The PDK used here is ASAP7 with modified .lib files: the timing, capacitance and power values were changed, while the .lef, .gds and wire RC files are unchanged. All results below are for the modified .lib, and differ from what the original PDK gives.

--- src/rtl/fetch_ctrl_if.sv ---
// Bundle of fetch_ctrl handshake signals: pipeline control, instruction-memory
// req/ack bus and the decode-side outputs.
interface fetch_ctrl_if;
    logic        stall;
    logic        redirect;
    logic [31:0] redirect_pc;
    logic        imem_req;
    logic [31:0] imem_addr;
    logic        imem_ack;
    logic [31:0] imem_rdata;
    logic [31:0] instr;
    logic        instr_valid;
    logic [31:0] pc;
    logic [31:0] pc_old;
    logic        misalign;

    modport master (
        input  stall, redirect, redirect_pc, imem_ack, imem_rdata,
        output imem_req, imem_addr, instr, instr_valid, pc, pc_old, misalign
    );

    modport slave (
        output stall, redirect, redirect_pc, imem_ack, imem_rdata,
        input  imem_req, imem_addr, instr, instr_valid, pc, pc_old, misalign
    );
endinterface

--- src/rtl/fetch_ctrl.sv ---
// Redirect-aware instruction-fetch sequencer: owns the PC, runs the imem req/ack
// loop and holds one instruction for decode. FETCH_ALIGN_CHECK_EN enables the misalign trap.
module fetch_ctrl #(
    parameter logic [31:0] RESET_PC  = 32'h0000_0000,
    parameter logic [31:0] NOP_INSTR = 32'h0000_0013
) (
    input  logic          clk,
    input  logic          res,
    fetch_ctrl_if.master  bus
);

    localparam logic [1:0] S_IDLE  = 2'd0;
    localparam logic [1:0] S_FETCH = 2'd1;
    localparam logic [1:0] S_VALID = 2'd2;
    localparam logic [1:0] S_TRAP  = 2'd3;

    logic [1:0]  r_state;
    logic [31:0] r_pc;
    logic [31:0] r_pc_old;
    logic [31:0] r_instr;
    logic        r_valid;
    logic        r_kill;
    logic        r_misalign;

    logic [1:0]  w_state_nx;
    logic [31:0] w_pc_nx;
    logic [31:0] w_pc_old_nx;
    logic [31:0] w_instr_nx;
    logic        w_valid_nx;
    logic        w_kill_nx;
    logic        w_mis_nx;
    logic [31:0] w_tgt;
    logic        w_bad;

`ifdef FETCH_ALIGN_CHECK_EN
    assign w_tgt = bus.redirect_pc;
    assign w_bad = (bus.redirect_pc[1:0] != 2'b00);
`else
    assign w_tgt = {bus.redirect_pc[31:2], 2'b00};
    assign w_bad = 1'b0;
`endif

    always_comb begin
        w_state_nx  = r_state;
        w_pc_nx     = r_pc;
        w_pc_old_nx = r_pc_old;
        w_instr_nx  = r_instr;
        w_valid_nx  = r_valid;
        w_kill_nx   = r_kill;
        w_mis_nx    = r_misalign;
        case (r_state)
            S_IDLE: begin
                w_state_nx = S_FETCH;
                if (bus.redirect) begin
                    w_pc_nx  = w_tgt;
                    w_mis_nx = w_bad;
                    if (w_bad) w_state_nx = S_TRAP;
                end
            end
            S_FETCH: begin
                if (bus.redirect) begin
                    w_pc_nx  = w_tgt;
                    w_mis_nx = w_bad;
                    // Ack in the same cycle drains the request, so nothing is left to kill.
                    if (bus.imem_ack) begin
                        w_kill_nx = 1'b0;
                        if (w_bad) w_state_nx = S_TRAP;
                    end else begin
                        w_kill_nx = 1'b1;
                    end
                end else if (bus.imem_ack) begin
                    if (r_kill) begin
                        w_kill_nx = 1'b0;
                        if (r_misalign) w_state_nx = S_TRAP;
                    end else begin
                        w_instr_nx  = bus.imem_rdata;
                        w_pc_old_nx = r_pc;
                        w_pc_nx     = r_pc + 32'd4;
                        w_valid_nx  = 1'b1;
                        w_state_nx  = S_VALID;
                    end
                end
            end
            S_VALID: begin
                if (bus.redirect) begin
                    w_pc_nx    = w_tgt;
                    w_mis_nx   = w_bad;
                    w_valid_nx = 1'b0;
                    w_instr_nx = NOP_INSTR;
                    w_state_nx = w_bad ? S_TRAP : S_FETCH;
                end else if (!bus.stall) begin
                    w_valid_nx = 1'b0;
                    w_instr_nx = NOP_INSTR;
                    w_state_nx = S_FETCH;
                end
            end
            S_TRAP: begin
                if (bus.redirect) begin
                    w_pc_nx  = w_tgt;
                    w_mis_nx = w_bad;
                    if (!w_bad) w_state_nx = S_FETCH;
                end
            end
            default: w_state_nx = S_IDLE;
        endcase
    end

    always_ff @(posedge clk or posedge res) begin
        if (res) begin
            r_state    <= S_IDLE;
            r_pc       <= RESET_PC;
            r_pc_old   <= 32'h0;
            r_instr    <= NOP_INSTR;
            r_valid    <= 1'b0;
            r_kill     <= 1'b0;
            r_misalign <= 1'b0;
        end else begin
            r_state    <= w_state_nx;
            r_pc       <= w_pc_nx;
            r_pc_old   <= w_pc_old_nx;
            r_instr    <= w_instr_nx;
            r_valid    <= w_valid_nx;
            r_kill     <= w_kill_nx;
            r_misalign <= w_mis_nx;
        end
    end

    assign bus.imem_req    = (r_state == S_FETCH);
    assign bus.imem_addr   = r_pc;
    assign bus.pc          = r_pc;
    assign bus.pc_old      = r_pc_old;
    assign bus.instr       = r_instr;
    assign bus.instr_valid = r_valid;
    assign bus.misalign    = r_misalign;

endmodule
--- src/flat_wrapper.sv ---
// flat-port wrapper written by rule: the top's interface ports become plain ports
module fetch_ctrl_flat 
#(
    parameter logic [31:0] RESET_PC  = 32'h0000_0000,
    parameter logic [31:0] NOP_INSTR = 32'h0000_0013
)
  (clk, res, bus_stall, bus_redirect, bus_redirect_pc, bus_imem_ack, bus_imem_rdata, bus_imem_req, bus_imem_addr, bus_instr, bus_instr_valid, bus_pc, bus_pc_old, bus_misalign);
  fetch_ctrl_if bus_i ();
  input  logic clk;
  input  logic res;
  input wire logic [$bits(bus_i.stall)-1:0] bus_stall;
  input wire logic [$bits(bus_i.redirect)-1:0] bus_redirect;
  input wire logic [$bits(bus_i.redirect_pc)-1:0] bus_redirect_pc;
  input wire logic [$bits(bus_i.imem_ack)-1:0] bus_imem_ack;
  input wire logic [$bits(bus_i.imem_rdata)-1:0] bus_imem_rdata;
  output wire logic [$bits(bus_i.imem_req)-1:0] bus_imem_req;
  output wire logic [$bits(bus_i.imem_addr)-1:0] bus_imem_addr;
  output wire logic [$bits(bus_i.instr)-1:0] bus_instr;
  output wire logic [$bits(bus_i.instr_valid)-1:0] bus_instr_valid;
  output wire logic [$bits(bus_i.pc)-1:0] bus_pc;
  output wire logic [$bits(bus_i.pc_old)-1:0] bus_pc_old;
  output wire logic [$bits(bus_i.misalign)-1:0] bus_misalign;
  assign bus_i.stall = bus_stall;
  assign bus_i.redirect = bus_redirect;
  assign bus_i.redirect_pc = bus_redirect_pc;
  assign bus_i.imem_ack = bus_imem_ack;
  assign bus_i.imem_rdata = bus_imem_rdata;
  assign bus_imem_req = bus_i.imem_req;
  assign bus_imem_addr = bus_i.imem_addr;
  assign bus_instr = bus_i.instr;
  assign bus_instr_valid = bus_i.instr_valid;
  assign bus_pc = bus_i.pc;
  assign bus_pc_old = bus_i.pc_old;
  assign bus_misalign = bus_i.misalign;
  fetch_ctrl #(.RESET_PC(RESET_PC), .NOP_INSTR(NOP_INSTR)) u_core (.clk(clk), .res(res), .bus(bus_i));
endmodule
--- config.mk ---
export PLATFORM = asap7
export DESIGN_NAME = fetch_ctrl_flat
export DESIGN_NICKNAME = d
export VERILOG_FILES = /design/src/rtl/fetch_ctrl_if.sv /design/src/rtl/fetch_ctrl.sv /design/src/flat_wrapper.sv
export SDC_FILE = /design/constraint.sdc
export NUM_CORES = 1
export LEC_CHECK = 0
export BC_NLDM_LIB_FILES = /design/modified/asap7sc7p5t_AO_RVT_FF_nldm_211120.lib /design/modified/asap7sc7p5t_INVBUF_RVT_FF_nldm_220122.lib /design/modified/asap7sc7p5t_OA_RVT_FF_nldm_211120.lib /design/modified/asap7sc7p5t_SIMPLE_RVT_FF_nldm_211120.lib /design/modified/asap7sc7p5t_SEQ_RVT_FF_nldm_220123.lib
export BUFFER_PORTS_ARGS = -buffer_cell BUFx2_ASAP7_75t_R
export CAP_MARGIN = 20
export CORE_AREA = 1 1 14.1 14.3
export CORNER = BC
export CTS_CLUSTER_DIAMETER = 30
export DETAILED_ROUTE_END_ITERATION = 12
export DIE_AREA = 0 0 15.1 15.3
export PLACE_DENSITY_LB_ADDON = 0.25
export SYNTH_ARGS = -nofsm -noshare
export SYNTH_HDL_FRONTEND = slang
export SYNTH_SLANG_ARGS = --single-unit
--- constraint.sdc ---
# times in ps, capacitances in fF
create_clock -name clk -period 420 [get_ports clk]
set_clock_uncertainty 15 [all_clocks]
set_input_delay 21 -clock clk [delete_from_list [all_inputs] [get_ports clk]]
set_output_delay 21 -clock clk [all_outputs]
set_load 2 [all_outputs]
--- asap7_excerpts/config.mk ---
# From asap7/config.mk (excerpt)
# A value set with ?= is a default, which the design's own settings replace.
export DONT_USE_CELLS          = *x1p*_ASAP7* *xp*_ASAP7*
export DONT_USE_CELLS          += SDF* ICG*
export IO_PLACER_H             ?= M4
export IO_PLACER_V             ?= M5
export MIN_ROUTING_LAYER       ?= M2
export MIN_CLK_ROUTING_LAYER   ?= M4
export MAX_ROUTING_LAYER       ?= M7
--- asap7_excerpts/tech.lef ---
# From asap7/lef/asap7_tech_1x_201209.lef (excerpt)
LAYER M2
  TYPE ROUTING ;
  DIRECTION HORIZONTAL ;
  WIDTH 0.018 ;
  PITCH 0.045 0.036 ;
END M2
LAYER M3
  TYPE ROUTING ;
  DIRECTION VERTICAL ;
  PITCH 0.036 ;
  WIDTH 0.018 ;
END M3
LAYER M4
  TYPE ROUTING ;
  DIRECTION HORIZONTAL ;
  PITCH 0.048 ;
  WIDTH 0.024 ;
END M4
LAYER M5
  TYPE ROUTING ;
  DIRECTION VERTICAL ;
  PITCH 0.048 ;
  WIDTH 0.024 ;
END M5
LAYER M6
  TYPE ROUTING ;
  DIRECTION HORIZONTAL ;
  PITCH 0.064 ;
  WIDTH 0.032 ;
END M6
LAYER M7
  TYPE ROUTING ;
  DIRECTION VERTICAL ;
  PITCH 0.064 ;
  WIDTH 0.032 ;
  TYPE ROUTING ;
  DIRECTION VERTICAL ;
END M7
# From asap7/lef/asap7sc7p5t_28_R_1x_220121a.lef (excerpt)
SITE asap7sc7p5t
  CLASS CORE ;
  SIZE 0.054 BY 0.270 ;
END asap7sc7p5t
--- asap7_excerpts/setRC.tcl ---
# From asap7/setRC.tcl (excerpt)
# Resistance in kohm and capacitance in fF, per um of wire. Final timing uses extracted values instead.
set_layer_rc -layer M2 -resistance 4.62311E-02 -capacitance 1.84542E-01
set_layer_rc -layer M3 -resistance 3.63251E-02 -capacitance 1.53955E-01
set_layer_rc -layer M4 -resistance 2.03083E-02 -capacitance 1.89434E-01
set_layer_rc -layer M5 -resistance 1.93005E-02 -capacitance 1.71593E-01
set_layer_rc -layer M6 -resistance 1.18619E-02 -capacitance 1.76146E-01
set_layer_rc -layer M7 -resistance 1.25311E-02 -capacitance 1.47030E-01
set_wire_rc -signal -resistance 3.23151E-02 -capacitance 1.73323E-01
set_wire_rc -clock -resistance 5.13971E-02 -capacitance 1.44549E-01
--- asap7_excerpts/modified/cells.lib ---
/* modified .lib (not the original values) */
/* Excerpt of the modified library that the flow read. Cells: for some kinds of gate, the type with
   the most instances after synthesis (run 1). Some cells of the worst setup path after layout (run
   1) are included. Some of that path's arcs have their delay table, with only the index points near
   the path's slews and loads. The other tables are samples, cut to their first index points. All
   files have the units and conditions of the first. Other cells, attributes and tables are omitted.
   */
/* /design/modified/asap7sc7p5t_AO_RVT_FF_nldm_211120.lib (modified) */
library (asap7sc7p5t_AO_RVT_FF_nldm_211120) {
  delay_model : table_lookup;
  capacitive_load_unit (1,ff);
  leakage_power_unit : "1pW";
  time_unit : "1ps";
  voltage_unit : "1V";
  nom_voltage : 0.77;
  lu_table_template (delay_template_7x7_x1) {
    variable_1 : input_net_transition;
    variable_2 : total_output_net_capacitance;
  }
  cell (AO21x1_ASAP7_75t_R) {
    area : 0.08748;
    leakage_power () {
      value : 66.4322;
    }
    pin (Y) {
      direction : output;
      function : "(A1 * A2) + (B)";
      max_capacitance : 46.08;
      timing () {
        related_pin : "A1";
        timing_sense : positive_unate;
        timing_type : combinational;
        cell_rise (delay_template_7x7_x1) {
          index_1 ("5, 10, 20");
          index_2 ("0.72, 1.44");
          values ( \
            "18.0891, 21.4261", \
            "19.3771, 22.7196", \
            "21.5096, 24.9133" \
          );
        }
      }
    }
    pin (A1) {
      direction : input;
      capacitance : 0.688209;
    }
    pin (A2) {
      direction : input;
      capacitance : 0.703932;
    }
    pin (B) {
      direction : input;
      capacitance : 0.704254;
    }
  }
}
/* /design/modified/asap7sc7p5t_INVBUF_RVT_FF_nldm_220122.lib (modified) */
library (asap7sc7p5t_INVBUF_RVT_FF_nldm_211120) {
  lu_table_template (delay_template_7x7_x1) {
    variable_1 : input_net_transition;
    variable_2 : total_output_net_capacitance;
  }
  power_lut_template (power_template_7x7_x1) {
    variable_1 : input_transition_time;
    variable_2 : total_output_net_capacitance;
  }
  cell (BUFx2_ASAP7_75t_R) {
    area : 0.0729;
    leakage_power () {
      value : 129.598;
    }
    pin (Y) {
      direction : output;
      function : "A";
      max_capacitance : 92.16;
      timing () {
        related_pin : "A";
        timing_sense : positive_unate;
        timing_type : combinational;
        cell_rise (delay_template_7x7_x1) {
          index_1 ("20, 40");
          index_2 ("1.44, 2.88");
          values ( \
            "21.5557, 24.4443", \
            "26.2303, 29.2118" \
          );
        }
      }
      internal_power () {
        related_pin : "A";
        rise_power (power_template_7x7_x1) {
          index_1 ("5, 10");
          index_2 ("1.44, 2.88, 5.76");
          values ( \
            "0.252344, 0.26386, 0.276082", \
            "0.244791, 0.254818, 0.266454" \
          );
        }
      }
    }
    pin (A) {
      direction : input;
      capacitance : 0.600124;
    }
  }
  cell (INVx1_ASAP7_75t_R) {
    area : 0.04374;
    leakage_power () {
      value : 53.4906;
    }
    pin (Y) {
      direction : output;
      function : "!A";
      max_capacitance : 46.08;
      timing () {
        related_pin : "A";
        timing_sense : negative_unate;
        timing_type : combinational;
        cell_rise (delay_template_7x7_x1) {
          index_1 ("5, 10");
          index_2 ("0.72, 1.44");
          values ( \
            "5.14806, 7.10554", \
            "6.61307, 8.77241" \
          );
        }
      }
    }
    pin (A) {
      direction : input;
      capacitance : 0.656367;
    }
  }
}
/* /design/modified/asap7sc7p5t_OA_RVT_FF_nldm_211120.lib (modified) */
library (asap7sc7p5t_OA_RVT_FF_nldm_211120) {
  lu_table_template (delay_template_7x7_x1) {
    variable_1 : input_net_transition;
    variable_2 : total_output_net_capacitance;
  }
  power_lut_template (power_template_7x7_x1) {
    variable_1 : input_transition_time;
    variable_2 : total_output_net_capacitance;
  }
  cell (OA21x2_ASAP7_75t_R) {
    area : 0.10206;
    leakage_power () {
      value : 92.3465;
    }
    pin (Y) {
      direction : output;
      function : "(A1 * B) + (A2 * B)";
      max_capacitance : 92.16;
      timing () {
        related_pin : "A1";
        timing_sense : positive_unate;
        timing_type : combinational;
        cell_rise (delay_template_7x7_x1) {
          index_1 ("5, 10, 20");
          index_2 ("1.44, 2.88");
          values ( \
            "15.3067, 17.7833", \
            "16.737, 19.2141", \
            "19.4792, 21.9308" \
          );
        }
      }
      internal_power () {
        related_pin : "B";
        when : "(!A1 * A2)";
        rise_power (power_template_7x7_x1) {
          index_1 ("5, 10");
          index_2 ("1.44, 2.88, 5.76");
          values ( \
            "0.229944, 0.240585, 0.252443", \
            "0.223696, 0.233631, 0.246119" \
          );
        }
      }
    }
    pin (A1) {
      direction : input;
      capacitance : 0.568888;
    }
    pin (A2) {
      direction : input;
      capacitance : 0.596611;
    }
    pin (B) {
      direction : input;
      capacitance : 0.585415;
    }
  }
}
/* /design/modified/asap7sc7p5t_SIMPLE_RVT_FF_nldm_211120.lib (modified) */
library (asap7sc7p5t_SIMPLE_RVT_FF_nldm_250407) {
  lu_table_template (delay_template_7x7) {
    variable_1 : input_net_transition;
    variable_2 : total_output_net_capacitance;
  }
  cell (AND3x1_ASAP7_75t_R) {
    area : 0.08748;
    cell_leakage_power : 61.903;
    leakage_power () {
      value : 61.903;
    }
    pin (Y) {
      direction : output;
      function : "(A * B * C)";
      max_capacitance : 46.08;
      timing () {
        related_pin : "A";
        timing_sense : positive_unate;
        timing_type : combinational;
        cell_rise (delay_template_7x7) {
          index_1 ("5, 10, 20");
          index_2 ("0.72, 1.44, 2.88");
          values ( \
            "20.3637, 23.6733, 29.3247", \
            "21.9871, 25.2783, 30.9209", \
            "25.2052, 28.5137, 34.174" \
          );
        }
      }
    }
    pin (A) {
      direction : input;
      capacitance : 0.620656;
    }
    pin (B) {
      direction : input;
      capacitance : 0.581825;
    }
    pin (C) {
      direction : input;
      capacitance : 0.613146;
    }
  }
  cell (NAND2x1_ASAP7_75t_R) {
    area : 0.08748;
    cell_leakage_power : 94.1994;
    leakage_power () {
      value : 94.1994;
    }
    pin (Y) {
      direction : output;
      function : "(!A) + (!B)";
      max_capacitance : 46.08;
    }
    pin (A) {
      direction : input;
      capacitance : 0.971082;
    }
    pin (B) {
      direction : input;
      capacitance : 0.972495;
    }
  }
  cell (NAND3x1_ASAP7_75t_R) {
    area : 0.16038;
    pin (Y) {
      direction : output;
      function : "(!A) + (!B) + (!C)";
      max_capacitance : 46.08;
      timing () {
        related_pin : "B";
        timing_sense : negative_unate;
        timing_type : combinational;
        cell_rise (delay_template_7x7) {
          index_1 ("10, 20");
          index_2 ("0.72, 1.44, 2.88");
          values ( \
            "18.3301, 21.7936, 28.5181", \
            "23.5459, 27.3858, 34.1623" \
          );
        }
      }
    }
    pin (A) {
      direction : input;
      capacitance : 1.27861;
    }
    pin (B) {
      direction : input;
      capacitance : 1.24376;
    }
    pin (C) {
      direction : input;
      capacitance : 1.20007;
    }
  }
  cell (NOR2x1_ASAP7_75t_R) {
    area : 0.08748;
    cell_leakage_power : 36.6983;
    leakage_power () {
      value : 36.6983;
    }
    pin (Y) {
      direction : output;
      function : "(!A * !B)";
      max_capacitance : 46.08;
      timing () {
        related_pin : "A";
        timing_sense : negative_unate;
        timing_type : combinational;
        cell_rise (delay_template_7x7) {
          index_1 ("5, 10");
          index_2 ("0.72, 1.44, 2.88");
          values ( \
            "9.74749, 12.4614, 17.7693", \
            "11.4984, 14.2988, 19.6333" \
          );
        }
      }
    }
    pin (A) {
      direction : input;
      capacitance : 1.29643;
    }
    pin (B) {
      direction : input;
      capacitance : 1.31399;
    }
  }
  cell (OR3x1_ASAP7_75t_R) {
    area : 0.08748;
    cell_leakage_power : 115.763;
    leakage_power () {
      value : 115.763;
    }
    pin (Y) {
      direction : output;
      function : "(A) + (B) + (C)";
      max_capacitance : 46.08;
    }
    pin (A) {
      direction : input;
      capacitance : 0.555641;
    }
    pin (B) {
      direction : input;
      capacitance : 0.521209;
    }
    pin (C) {
      direction : input;
      capacitance : 0.549328;
    }
  }
  cell (OR4x1_ASAP7_75t_R) {
    area : 0.10206;
    pin (Y) {
      direction : output;
      function : "(A) + (B) + (C) + (D)";
      max_capacitance : 46.08;
      timing () {
        related_pin : "A";
        timing_sense : positive_unate;
        timing_type : combinational;
        cell_fall (delay_template_7x7) {
          index_1 ("40, 80");
          index_2 ("2.88, 5.76, 11.52");
          values ( \
            "42.6443, 51.6214, 67.4629", \
            "50.8047, 59.9076, 76.0931" \
          );
        }
      }
      timing () {
        related_pin : "D";
        timing_sense : positive_unate;
        timing_type : combinational;
        cell_fall (delay_template_7x7) {
          index_1 ("20, 40");
          index_2 ("0.72, 1.44, 2.88, 5.76, 11.52");
          values ( \
            "31.112, 34.3416, 39.6076, 48.4651, 64.2942", \
            "33.7738, 37.0719, 42.4138, 51.347, 67.1942" \
          );
        }
      }
    }
    pin (A) {
      direction : input;
      capacitance : 0.558391;
    }
    pin (B) {
      direction : input;
      capacitance : 0.521598;
    }
    pin (C) {
      direction : input;
      capacitance : 0.520484;
    }
    pin (D) {
      direction : input;
      capacitance : 0.535877;
    }
  }
  cell (TIEHIx1_ASAP7_75t_R) {
    area : 0.04374;
    cell_leakage_power : 0.985924;
    leakage_power () {
      value : 0.985924;
    }
    pin (H) {
      direction : output;
      function : "1";
    }
  }
}
/* /design/modified/asap7sc7p5t_SEQ_RVT_FF_nldm_220123.lib (modified) */
library (asap7sc7p5t_SEQ_RVT_FF_nldm_220123) {
  lu_table_template (delay_template_7x7) {
    variable_1 : input_net_transition;
    variable_2 : total_output_net_capacitance;
  }
  power_lut_template (passive_power_template_7x1) {
    variable_1 : input_transition_time;
  }
  cell (DFFASRHQNx1_ASAP7_75t_R) {
    area : 0.37908;
    leakage_power () {
      value : 175.417;
    }
    pin (QN) {
      direction : output;
      function : "IQN";
      max_capacitance : 46.08;
      timing () {
        related_pin : "CLK";
        timing_sense : non_unate;
        timing_type : rising_edge;
        cell_fall (delay_template_7x7) {
          index_1 ("20, 40, 80");
          index_2 ("2.88, 5.76");
          values ( \
            "56.209, 66.803", \
            "60.7604, 71.3629", \
            "66.8234, 77.4211" \
          );
        }
      }
    }
    pin (CLK) {
      direction : input;
      capacitance : 0.452837;
      internal_power () {
        when : "(!D * !RESETN * !SETN * !QN)";
        rise_power (passive_power_template_7x1) {
          index_1 ("5, 10");
          values ( \
            "0.46161, 0.454931" \
          );
        }
      }
    }
    pin (D) {
      direction : input;
      capacitance : 0.561086;
    }
    pin (RESETN) {
      direction : input;
      capacitance : 0.722618;
    }
    pin (SETN) {
      direction : input;
      capacitance : 1.04801;
    }
    ff (IQN,IQNN) {
      clear : "!SETN";
      clocked_on : "CLK";
      next_state : "!D";
      preset : "!RESETN";
    }
  }
}
Results with the modified .lib:
[Cells and area after synthesis (run 1), for the excerpt's cell types]
Cells by type
  INVx1: count 101, total area 4.418 sq um
  DFFASRHQNx1: count 96, total area 36.392 sq um
  BUFx2: count 66, total area 4.811 sq um
  AO21x1: count 50, total area 4.374 sq um
  OA21x2: count 48, total area 4.899 sq um
  AND3x1: count 38, total area 3.324 sq um
  NAND2x1: count 35, total area 3.062 sq um
  OR3x1: count 16, total area 1.400 sq um
  OR4x1: count 14, total area 1.429 sq um
  NOR2x1: count 5, total area 0.437 sq um
  NAND3x1: count 2, total area 0.321 sq um
  TIEHIx1: count 1, total area 0.044 sq um
  types not in the excerpt (23): count 91, total area 11.125 sq um
  total: count 563, total area 76.035 sq um

[Cell delays on the worst setup path of the routed design (run 1)]
Extracted parasitics: loads include the wires, and delays are computed at the effective capacitance, not at the whole load.
Launch
  kind: reg-to-reg
  launch clock arrival: 61.9 ps
Arc by arc
  DFFASRHQNx1: pins CLK to QN, edges rise to fall, wire delay to the input 0.0 ps, input slew 24.4 ps, output load 5.71 fF, arc delay 67.4 ps
  OR3x2: pins A to Y, edges fall to fall, wire delay to the input 0.3 ps, input slew 45.4 ps, output load 4.44 fF, arc delay 43.3 ps
  OR4x1: pins D to Y, edges fall to fall, wire delay to the input 0.6 ps, input slew 21.7 ps, output load 6.70 fF, arc delay 50.6 ps
  OR4x1: pins A to Y, edges fall to fall, wire delay to the input 1.4 ps, input slew 46.7 ps, output load 3.84 fF, arc delay 46.8 ps
  OR4x1: pins D to Y, edges fall to fall, wire delay to the input 0.4 ps, input slew 30.3 ps, output load 1.32 fF, arc delay 35.2 ps
  NAND3x1: pins B to Y, edges fall to rise, wire delay to the input 0.1 ps, input slew 16.2 ps, output load 0.62 fF, arc delay 21.0 ps
  BUFx2: pins A to Y, edges rise to rise, wire delay to the input 0.0 ps, input slew 23.5 ps, output load 0.69 fF, arc delay 20.9 ps
End of the path
  data arrival time: 350.1 ps
  data required time: 453.8 ps
  setup slack: 103.7 ps

Results with the modified .lib:
==> metrics, run 1 <==
status complete, no violations; DRC 0; core area 169.4 um^2; Via density 6.134; share of cells above drive strength 1 49.45%; Synth top area share 47.86%; FF/Latch Area 36.39 um^2; router iterations before antenna repair 4; die width 15.10 um; RSZ-0062 raised after global routing false; Main synth FF type DFFASRHQNx1; final total power 1.946 mW; Port Buffers 190; die area 231.0 um^2; actual slew at the worst max-slew pin 137.3 ps; CTS H-tree depth 3; number of diodes 0; Slew Limit Fails 0; Post-Layout Cell Count 1087; WP data arrival 350 ps; Crit Path Max Fanout 8; Mean Syn Cell Area 0.1351 um^2; VDD IR max 0.004114 V; Seq cells post-synth 96; final setup TNS 0 ps; chip height 15.30 um; top cells by count, synth INVx1 (101), DFFASRHQNx1 (96), BUFx2 (66); wire per inst 1.788 um; Detail Placement HPWL 1265 um; max_cap viols 0; min-delay worst type in -> reg; M3 wire length 950 um; Cells after Synth 563; Cell Pwr Density 17980 mW/mm^2; endpoints failing setup 0; kind of end point of the critical path register; CP bufs+invs 1; Worst-path clk slew 24 ps; Yosys top cell by area DFFASRHQNx1; worst-skew pair later-pin latency 62 ps; register area share after synthesis 47.86%; Tmin final 316.3 ps; period utilization 75.32%; clock root cell BUFx4; Final Hold Viols 0; Layout Area Growth over Synthesis 42.32%; max_slew headroom 57.11%; CTS Sinks 96; GR Overflow Total 0; count leader, synth INVx1; filler cell count 888; total CTS buffers 9; via count 6668; count of unique library cells instantiated by Yosys 35; Ys Warns 1; DRT Wirelength 1944 um; Critical Path Max Stage Delay 67 ps; CTS Buffer Depth 2; setup ws final 103.7 ps; largest net degree at the start of global routing 57; placer's final routability congestion estimate 0.5692; M4 WL 228 um; Cells after DPL 884; Final ANT Viol Nets 0; Nets 1055; Startpoint Class register; first-pass GRT wire length 3104 um; via count of the first global-routing pass 6523; initial DRC count 166; Area contributors post-synth DFFASRHQNx1 (48%), OA21x2 (6.4%), BUFx2 (6.3%), INVx1 (5.8%), AO21x1 (5.8%); GRT Total Usage 10.24%; starting density of the core 44.90%; TritonCTS clock tree built; cell row count 48; critical path type reg -> reg; Crit path max-delay family simple AND/OR/NAND/NOR gates; Cell Area, Synth 76.04 um^2; M2 Wirelength 683 um; leak pwr 64.91 nW; crit-path cells OR3x2, OR4x1, OR4x1, OR4x1, NAND3x1, BUFx2; multi-input logic area 29.71 um^2; Critical-path top delay cell DFFASRHQNx1; ys async rst share 100.0%; most used cell, CP OR4x1; Worst Path Required 454 ps; Achievable Freq 3161 MHz; Place WS 118.2 ps; I/O pins 200; Post-CTS Setup Bufs 0
==> where the power goes <==
group	switching, mW	total (mW)	internal (mW)
sequential	0.0869	0.796	0.710
clock	0.111	0.252	0.141
combinational	0.369	0.897	0.528
total	0.567	1.95	1.38
==> kinds of logic after synthesis <==
family | after synthesis | synth area share, %
AO/OA/AOI/OAI | 151 | 21.86
AND/OR/NAND/NOR | 141 | 17.18
flip-flops | 96 | 47.86
other | 2 | 0.1151
buffers and inverters | 173 | 12.98
==> per-layer routing <==
layer	part of all wire, %	track usage [%]
M7	0	0
M6	0	0
M5	4.2	3.318
M4	12	3.061
M3	49	20.92
M2	35	22.74
==> state kept, by name, summed over array words and instances, names as in the netlist <==
register	count
u_core.bus.imem_addr	30
u_core.bus.instr	32
u_core.bus.instr_valid	1
u_core.bus.pc_old	30
u_core.r_kill	1
u_core.r_state	2
==> path summary, 6_finish.rpt <==
| check | start | endpoint | slack, ps | cells past startpoint |
|---|---|---|---|---|
| max in group asynchronous | res | u_core.bus.pc_old[21]$_DFFE_PP0P_ | 292 | 6 |
| min in group asynchronous | res | u_core.bus.instr[6]$_DFFE_PP0P_ | 9 | 5 |
| min | bus_redirect_pc[10] | u_core.bus.imem_addr[10]$_DFFE_PP0P_ | 3 | 5 |
| max | u_core.bus.imem_addr[11]$_DFFE_PP0P_ | u_core.bus.imem_addr[31]$_DFFE_PP0P_ | 104 | 6 |
| max reg2reg | u_core.bus.imem_addr[11]$_DFFE_PP0P_ | u_core.bus.imem_addr[31]$_DFFE_PP0P_ | 104 | 6 |
| min reg2reg | u_core.bus.imem_addr[20]$_DFFE_PP0P_ | u_core.bus.imem_addr[20]$_DFFE_PP0P_ | 34 | 1 |
==> tightest hold or removal path: cells and delay by family <==
| family | cells | cell delay (ps) |
|---|---|---|
| buf+inv | 3 | 44 |
| compound gates | 2 | 30 |
==> stage by stage <==
stage | hold slack [ps] | instance area (um^2) | util [%]
after floorplan | 2.923 | 80.45 | -
after global routing | 0.3978 | 108.2 | 63.89
final | 2.755 | 108.2 | 63.89
after global placement | 21.99 | 92.39 | 54.55
after detailed placement | 22.51 | 92.39 | 54.55
after CTS | -21.83 | 107.8 | 63.64
==> repair_timing <==
action | CTS | global route
hold buffers | 181 | 6
hold endpoints to repair | 105 | 4
gates resized for setup | 0 | 0
==> cell type report <==
class,count,share of cell area [%]
multi-input cells,292,27.46
flip-flops and latches,96,33.63
tie cells,103,4.163
clock inverters,2,0.1482
repair buffers,383,26.04
inverters,101,4.096
clock buffers,14,1.873
well taps,96,2.587
==> cells in the final DEF, fill, tap and decap left out, drive strengths merged, types with 7 or more instances in the layout <==
master     instances
TIELO              7
INV              103
TIEHI             96
AND2              11
AO21              50
BUF              397
NAND2             35
OA21              48
DFFASRHQN         96
AOI22             12
OR4               17
OR2                8
AND3              39
OAI21             15
OR3               18
Power figures use the tool's default switching activity.
==> run 2: changes to the inputs <==
clock period = 309 ps   (was 420 ps; I/O delays follow)
Results with the modified .lib:
==> metrics, run 2 (synthesis gave the netlist of run 1 again) <==
net switching power 0.7752 mW (+37%); max_cap viols 0 (unchanged); Final Instance Area 109.5 um^2 (+1.2%); number of diodes 0 (unchanged); status complete, no violations; crit-path cells OR3x2, OR2x4, OR4x1, OR4x1, NAND3x1, BUFx2; final setup TNS 0 ps (unchanged); min-delay worst type in -> reg; kind of end point of the critical path register; filler cell count 848 (-4.5%); clock root cell BUFx4; I/O pins 200 (unchanged); leak pwr 66.11 nW (+1.8%); die width 15.10 um (unchanged); Post-Place Cell Area 92.95 um^2 (+0.60%); Layout Area Growth over Synthesis 44.05%; CTS Buffer Depth 2 (unchanged); Via density 6.316 (+3.0%); combinational fraction of design power 48.0% (+1.9 points); switch share 29.85% (+0.71 points); M2 usage 23.46% (+0.72 points); Port Buffers 190 (unchanged); share of cells above drive strength 1 50.64% (+1.2 points); Final ANT Viol Nets 0 (unchanged); die area 231.0 um^2 (unchanged); period utilization 96.98% (+22 points); critical path type reg -> reg; M3 Use GR 21.00% (+0.080 points); wire per inst 1.804 um (+0.89%); RSZ-0062 raised after global routing false; Nets 1077 (+2.1%); placer's final routability congestion estimate 0.5594 (-1.7%); most used cell, CP OR4x1; most frequent cells in the layout BUFx2 (397), INVx1 (100), DFFASRHQNx1 (96), TIEHIx1 (96), AO21x1 (50); Detail Placement HPWL 1279 um (+1.2%); actual slew at the worst max-slew pin 136.9 ps (-0.3297 ps); max_slew headroom 57.21% (+0.10 points); Internal 1.822 mW (+32%); GRT Total Usage 10.37% (+0.13 points); Startpoint Class register; DRC 0 (unchanged); Final Hold Viols 0 (unchanged); share of power burned in registers 41.5% (+0.6 points); busiest layer in global routing M2; cell row count 48 (unchanged); via count of the first global-routing pass 6541 (+0.28%); initial DRC count 169 (+1.8%); FF/Latch Area 36.39 um^2 (unchanged); starting density of the core 44.90% (unchanged); Largest register FFs 32 (unchanged); endpoints failing setup 0 (unchanged); first-pass GRT wire length 3148 um (+1.4%); Worst-path clk slew 27 ps (+3 ps); WP data arrival 333 ps (-17 ps); VDD IR max 0.004587 V (+12%); Worst Path Required 342 ps (-111 ps); M4 Track Usage GR 3.079% (+0.017 points); Slew Limit Fails 0 (unchanged); CTS H-tree depth 3 (unchanged); Cell Pwr Density 23710 mW/mm^2 (+32%); DRT Wirelength 2001 um (+2.9%); Clk pwr share 10.5% (-2.5 points); Achievable Freq 3337 MHz (+5.6%); commonest non-fill, non-tap cell in the layout BUFx2; chip height 15.30 um (unchanged); via count 7004 (+5.0%); Critical-path top delay cell DFFASRHQNx1; multi-input logic area 29.82 um^2 (+0.34%); Critical Path Max Stage Delay 62 ps (-6 ps); Tmin final 299.7 ps (-16.66 ps); Crit Path Max Fanout 17 (+9); GR Overflow Total 0 (unchanged); router iterations before antenna repair 3 (-1); total CTS buffers 9 (unchanged); worst-skew pair later-pin latency 63 ps (+2 ps); CTS Sinks 96 (unchanged); core area 169.4 um^2 (unchanged); TritonCTS clock tree built; largest net degree at the start of global routing 54 (-5.3%)
[run 2: power groups by stage]
stage	Clock [mW]	Combinational (mW)	Sequential, mW
2_1_floorplan	0	0.807	1.09
3_3_place_gp	0	1.08	1.09
3_5_place_dp	0	1.09	1.10
4_1_cts	0.277	1.23	1.08
5_1_grt	0.289	1.29	1.09
6_report	0.272	1.25	1.08
[run 2: critical path: cells and delay by family, from the launching register on]
family,cells,cell delay (ps)
and+or+nand+nor,5,183
DFF,1,62
buffers and inverters,1,21
[run 2: stage by stage]
step | hold WS, ps | power (mW) | setup WS (ps) | std cells | util, %
2_1_floorplan | -2.627 | 1.898 | 31.01 | 664 | -
3_3_place_gp | 16.17 | 2.177 | 21.35 | 889 | 54.88
3_5_place_dp | 16.96 | 2.188 | 17.28 | 889 | 54.88
4_1_cts | -27.95 | 2.584 | 5.600 | 1088 | 63.71
5_1_grt | 0.7800 | 2.673 | 2.245 | 1109 | 64.67
6_report | 3.228 | 2.597 | 9.334 | 1109 | 64.67
[run 2: path summary, 6_finish.rpt]
check,cells after the start,slack (ps),end,from
min in group asynchronous,6,4,u_core.bus.instr[0]$_DFFE_PP1P_,res
min reg2reg,1,35,u_core.bus.imem_addr[20]$_DFFE_PP0P_,u_core.bus.imem_addr[20]$_DFFE_PP0P_
max,6,9,u_core.bus.imem_addr[31]$_DFFE_PP0P_,u_core.bus.imem_addr[2]$_DFFE_PP0P_
max in group asynchronous,7,187,u_core.bus.pc_old[23]$_DFFE_PP0P_,res
max reg2reg,6,9,u_core.bus.imem_addr[31]$_DFFE_PP0P_,u_core.bus.imem_addr[2]$_DFFE_PP0P_
min,5,3,u_core.bus.imem_addr[24]$_DFFE_PP0P_,bus_redirect_pc[24]
[run 2: routing by layer]
| metal | share of wire (%) | up-vias | routed length, um |
|---|---|---|---|
| M6 | 0 | 0 | 0 |
| M2 | 35 | 3760 | 702 |
| M3 | 49 | 541 | 974 |
| M5 | 4.0 | 0 | 81 |
| M1 | - | 2604 | - |
| M7 | 0 | - | 0 |
| M4 | 12 | 99 | 243 |
[run 2: layout make-up]
class / count / share of cell area, %
inverters: 101 / 4.047
clock buffers: 14 / 1.331
flip-flops and latches: 96 / 33.23
repair buffers: 405 / 27.37
clock inverters: 2 / 0.1331
well taps: 96 / 2.556
multi-input cells: 292 / 27.22
tie cells: 103 / 4.113
[run 2: repair_timing]
item / CTS / global route
setup buffers: 0 / 0
resized for setup: 0 / 3
hold endpoints to repair: 102 / 15
hold buffers: 183 / 21
endpoints found under the setup margin: 0 / 5
==> run 3: changes to the inputs <==
--- a/config.mk
+++ b/config.mk
@@ -15,3 +15,3 @@
 export DIE_AREA = 0 0 15.1 15.3
-export PLACE_DENSITY_LB_ADDON = 0.25
+export PLACE_DENSITY = 0.79
 export SYNTH_ARGS = -nofsm -noshare
--- a/constraint.sdc
+++ b/constraint.sdc
@@ -5,2 +5,2 @@
 set_output_delay 15.45 -clock clk [all_outputs]
-set_load 2 [all_outputs]
+set_load 5 [all_outputs]
Results with the modified .lib:
==> metrics, run 3 (synthesis gave the netlist of run 1 again) <==
status complete, no violations; endpoints failing setup 0 (unchanged); via count 6928 (-1.1%); wire per inst 1.830 um (+1.4%); M4 WL 286 um (+18%); number of diodes 0 (unchanged); Core Util, Final 65.00% (+0.33 points); first-pass GRT wire length 3141 um (-0.22%); RSZ-0062 raised after global routing false; I/O pins 200 (unchanged); Final ANT Viol Nets 0 (unchanged); clock root cell BUFx4; placer's final routability congestion estimate 0.5688 (+1.7%); router iterations before antenna repair 4 (+1); Top Metal Used M5; WP data arrival 345 ps (+12 ps); CTS H-tree depth 3 (unchanged); Slew Limit Fails 0 (unchanged); Worst Path Required 354 ps (+12 ps); Port Buffers 190 (unchanged); max_cap viols 0 (unchanged); R2R depth 7 (+1); CTS Sinks 96 (unchanged); die width 15.10 um (unchanged); Final Hold Viols 0 (unchanged); M2 Wirelength 697 um (-0.71%); TritonCTS clock tree built; Via density 6.202 (-1.8%); Tmin final 299.6 ps (-0.07069 ps); M3 wire length 974 um (unchanged); max_slew headroom 45.50% (-12 points); kind of end point of the critical path register; share of cells above drive strength 1 51.03% (+0.39 points); Cell Pwr Density 25940 mW/mm^2 (+9.4%); GR Overflow Total 0 (unchanged); Layout Area Growth over Synthesis 44.77%; starting density of the core 44.90% (unchanged); die area 231.0 um^2 (unchanged); DRT Wirelength 2044 um (+2.1%); Reg2Reg Setup Slack 9 ps (about the same); DRC 0 (unchanged); leak pwr 66.74 nW (+0.95%); largest net degree at the start of global routing 65 (+20%); CTS Buffer Depth 2 (unchanged); commonest non-fill, non-tap cell in the layout BUFx2; initial DRC count 243 (+44%); r2r startpoint u_core.r_state[1]$_DFFE_PP0P_; worst-skew pair later-pin latency 63 ps (about the same); reg-to-reg endpoint u_core.bus.imem_addr[17]$_DFFE_PP0P_; actual slew at the worst max-slew pin 174.4 ps (+37.46 ps); Nets 1085 (+0.74%); via count of the first global-routing pass 6413 (-2.0%); period utilization 96.96% (about the same); Detail Placement HPWL 1272 um (-0.56%); chip height 15.30 um (unchanged); GRT Total Usage 10.45% (+0.081 points); Worst-path clk slew 24 ps (-3 ps); Startpoint Class register; VDD IR max 0.005063 V (+10%); Largest register FFs 32 (unchanged); final setup TNS 0 ps (unchanged); critical path type reg -> reg; filler cell count 819 (-3.4%); Crit Path Max Fanout 16 (-1); min-delay worst type in -> async; total CTS buffers 9 (unchanged); Achievable Freq 3338 MHz (about the same); core area 169.4 um^2 (unchanged); most frequent cells in the layout BUFx2 (400), INVx1 (100), DFFASRHQNx1 (96), TIEHIx1 (96), AO21x1 (50); cell row count 48 (unchanged)
run 3: changes by cell type in the layout (fill, tap and decap cells not counted), sizes merged:
cell  delta
INV      +1
BUF      +7
run 3: worst max-delay path, stage by stage (launching register included):
cell         delay, ps
DFFASRHQNx1         69
INVx1               20
OR3x1               62
OR5x1               56
OAI22x1             14
BUFx2               22
AOI22x1             12
BUFx2               24
run 3: power breakdown:
group | switching, mW | total (mW) | leakage [nW] | internal [mW]
combinational | 0.752 | 1.50 | 54.0 | 0.749
sequential | 0.110 | 1.07 | 10.8 | 0.965
clock | 0.153 | 0.280 | 1.96 | 0.127
total | 1.01 | 2.86 | 66.7 | 1.84
run 3: repair_timing:
item | CTS | global route
setup endpoints to repair | 0 | 2
hold buffers | 183 | 26
resized for setup | 0 | 1
setup buffers | 0 | 1
hold endpoints to repair | 114 | 65
run 3: worst max path at each step:
stage,start,depth (start not counted),end,slack (ps)
after global placement,u_core.bus.imem_addr[2]$_DFFE_PP0P_,5,u_core.bus.imem_addr[25]$_DFFE_PP0P_,27
after global routing,u_core.bus.imem_addr[3]$_DFFE_PP0P_,8,u_core.bus.imem_addr[20]$_DFFE_PP0P_,2
final,u_core.r_state[1]$_DFFE_PP0P_,7,u_core.bus.imem_addr[17]$_DFFE_PP0P_,9
after floorplan,u_core.bus.imem_addr[11]$_DFFE_PP0P_,6,u_core.bus.imem_addr[31]$_DFFE_PP0P_,31
after CTS,u_core.bus.imem_addr[2]$_DFFE_PP0P_,8,u_core.bus.imem_addr[20]$_DFFE_PP0P_,7
after detailed placement,u_core.bus.imem_addr[2]$_DFFE_PP0P_,5,u_core.bus.imem_addr[25]$_DFFE_PP0P_,25
run 3: cell type report:
cell class | count | area, um^2 | share of cell area [%]
Sequential cell | 96 | 36.39 | 33.06
Tie cell | 103 | 4.505 | 4.093
Clock buffer | 13 | 1.429 | 1.298
Multi-Input combinational cell | 292 | 29.73 | 27.01
Timing Repair Buffer | 413 | 30.55 | 27.75
Clock inverter | 3 | 0.2479 | 0.2252
Inverter | 101 | 4.432 | 4.026
Tap cell | 96 | 2.799 | 2.543
run 3: per-layer routing:
layer / GRT usage [%] / vias to the layer above
M2: 23.75 / 3650
M6: 0 / 0
M7: 0 / -
M1: - / 2620
M4: 3.335 / 95
M3: 20.76 / 563
M5: 3.372 / 0
run 3: stage by stage:
stage	hold slack (ps)	power, mW	area (um^2)	std cells	worst slack, ps
after floorplan	-2.627	2.129	80.45	664	30.53
after global placement	16.51	2.418	93.06	891	27.47
after detailed placement	16.57	2.426	93.06	891	25.34
after CTS	-28.90	2.834	108.1	1090	7.341
after global routing	0.8788	2.931	110.1	1117	2.112
final	2.021	2.855	110.1	1117	9.404
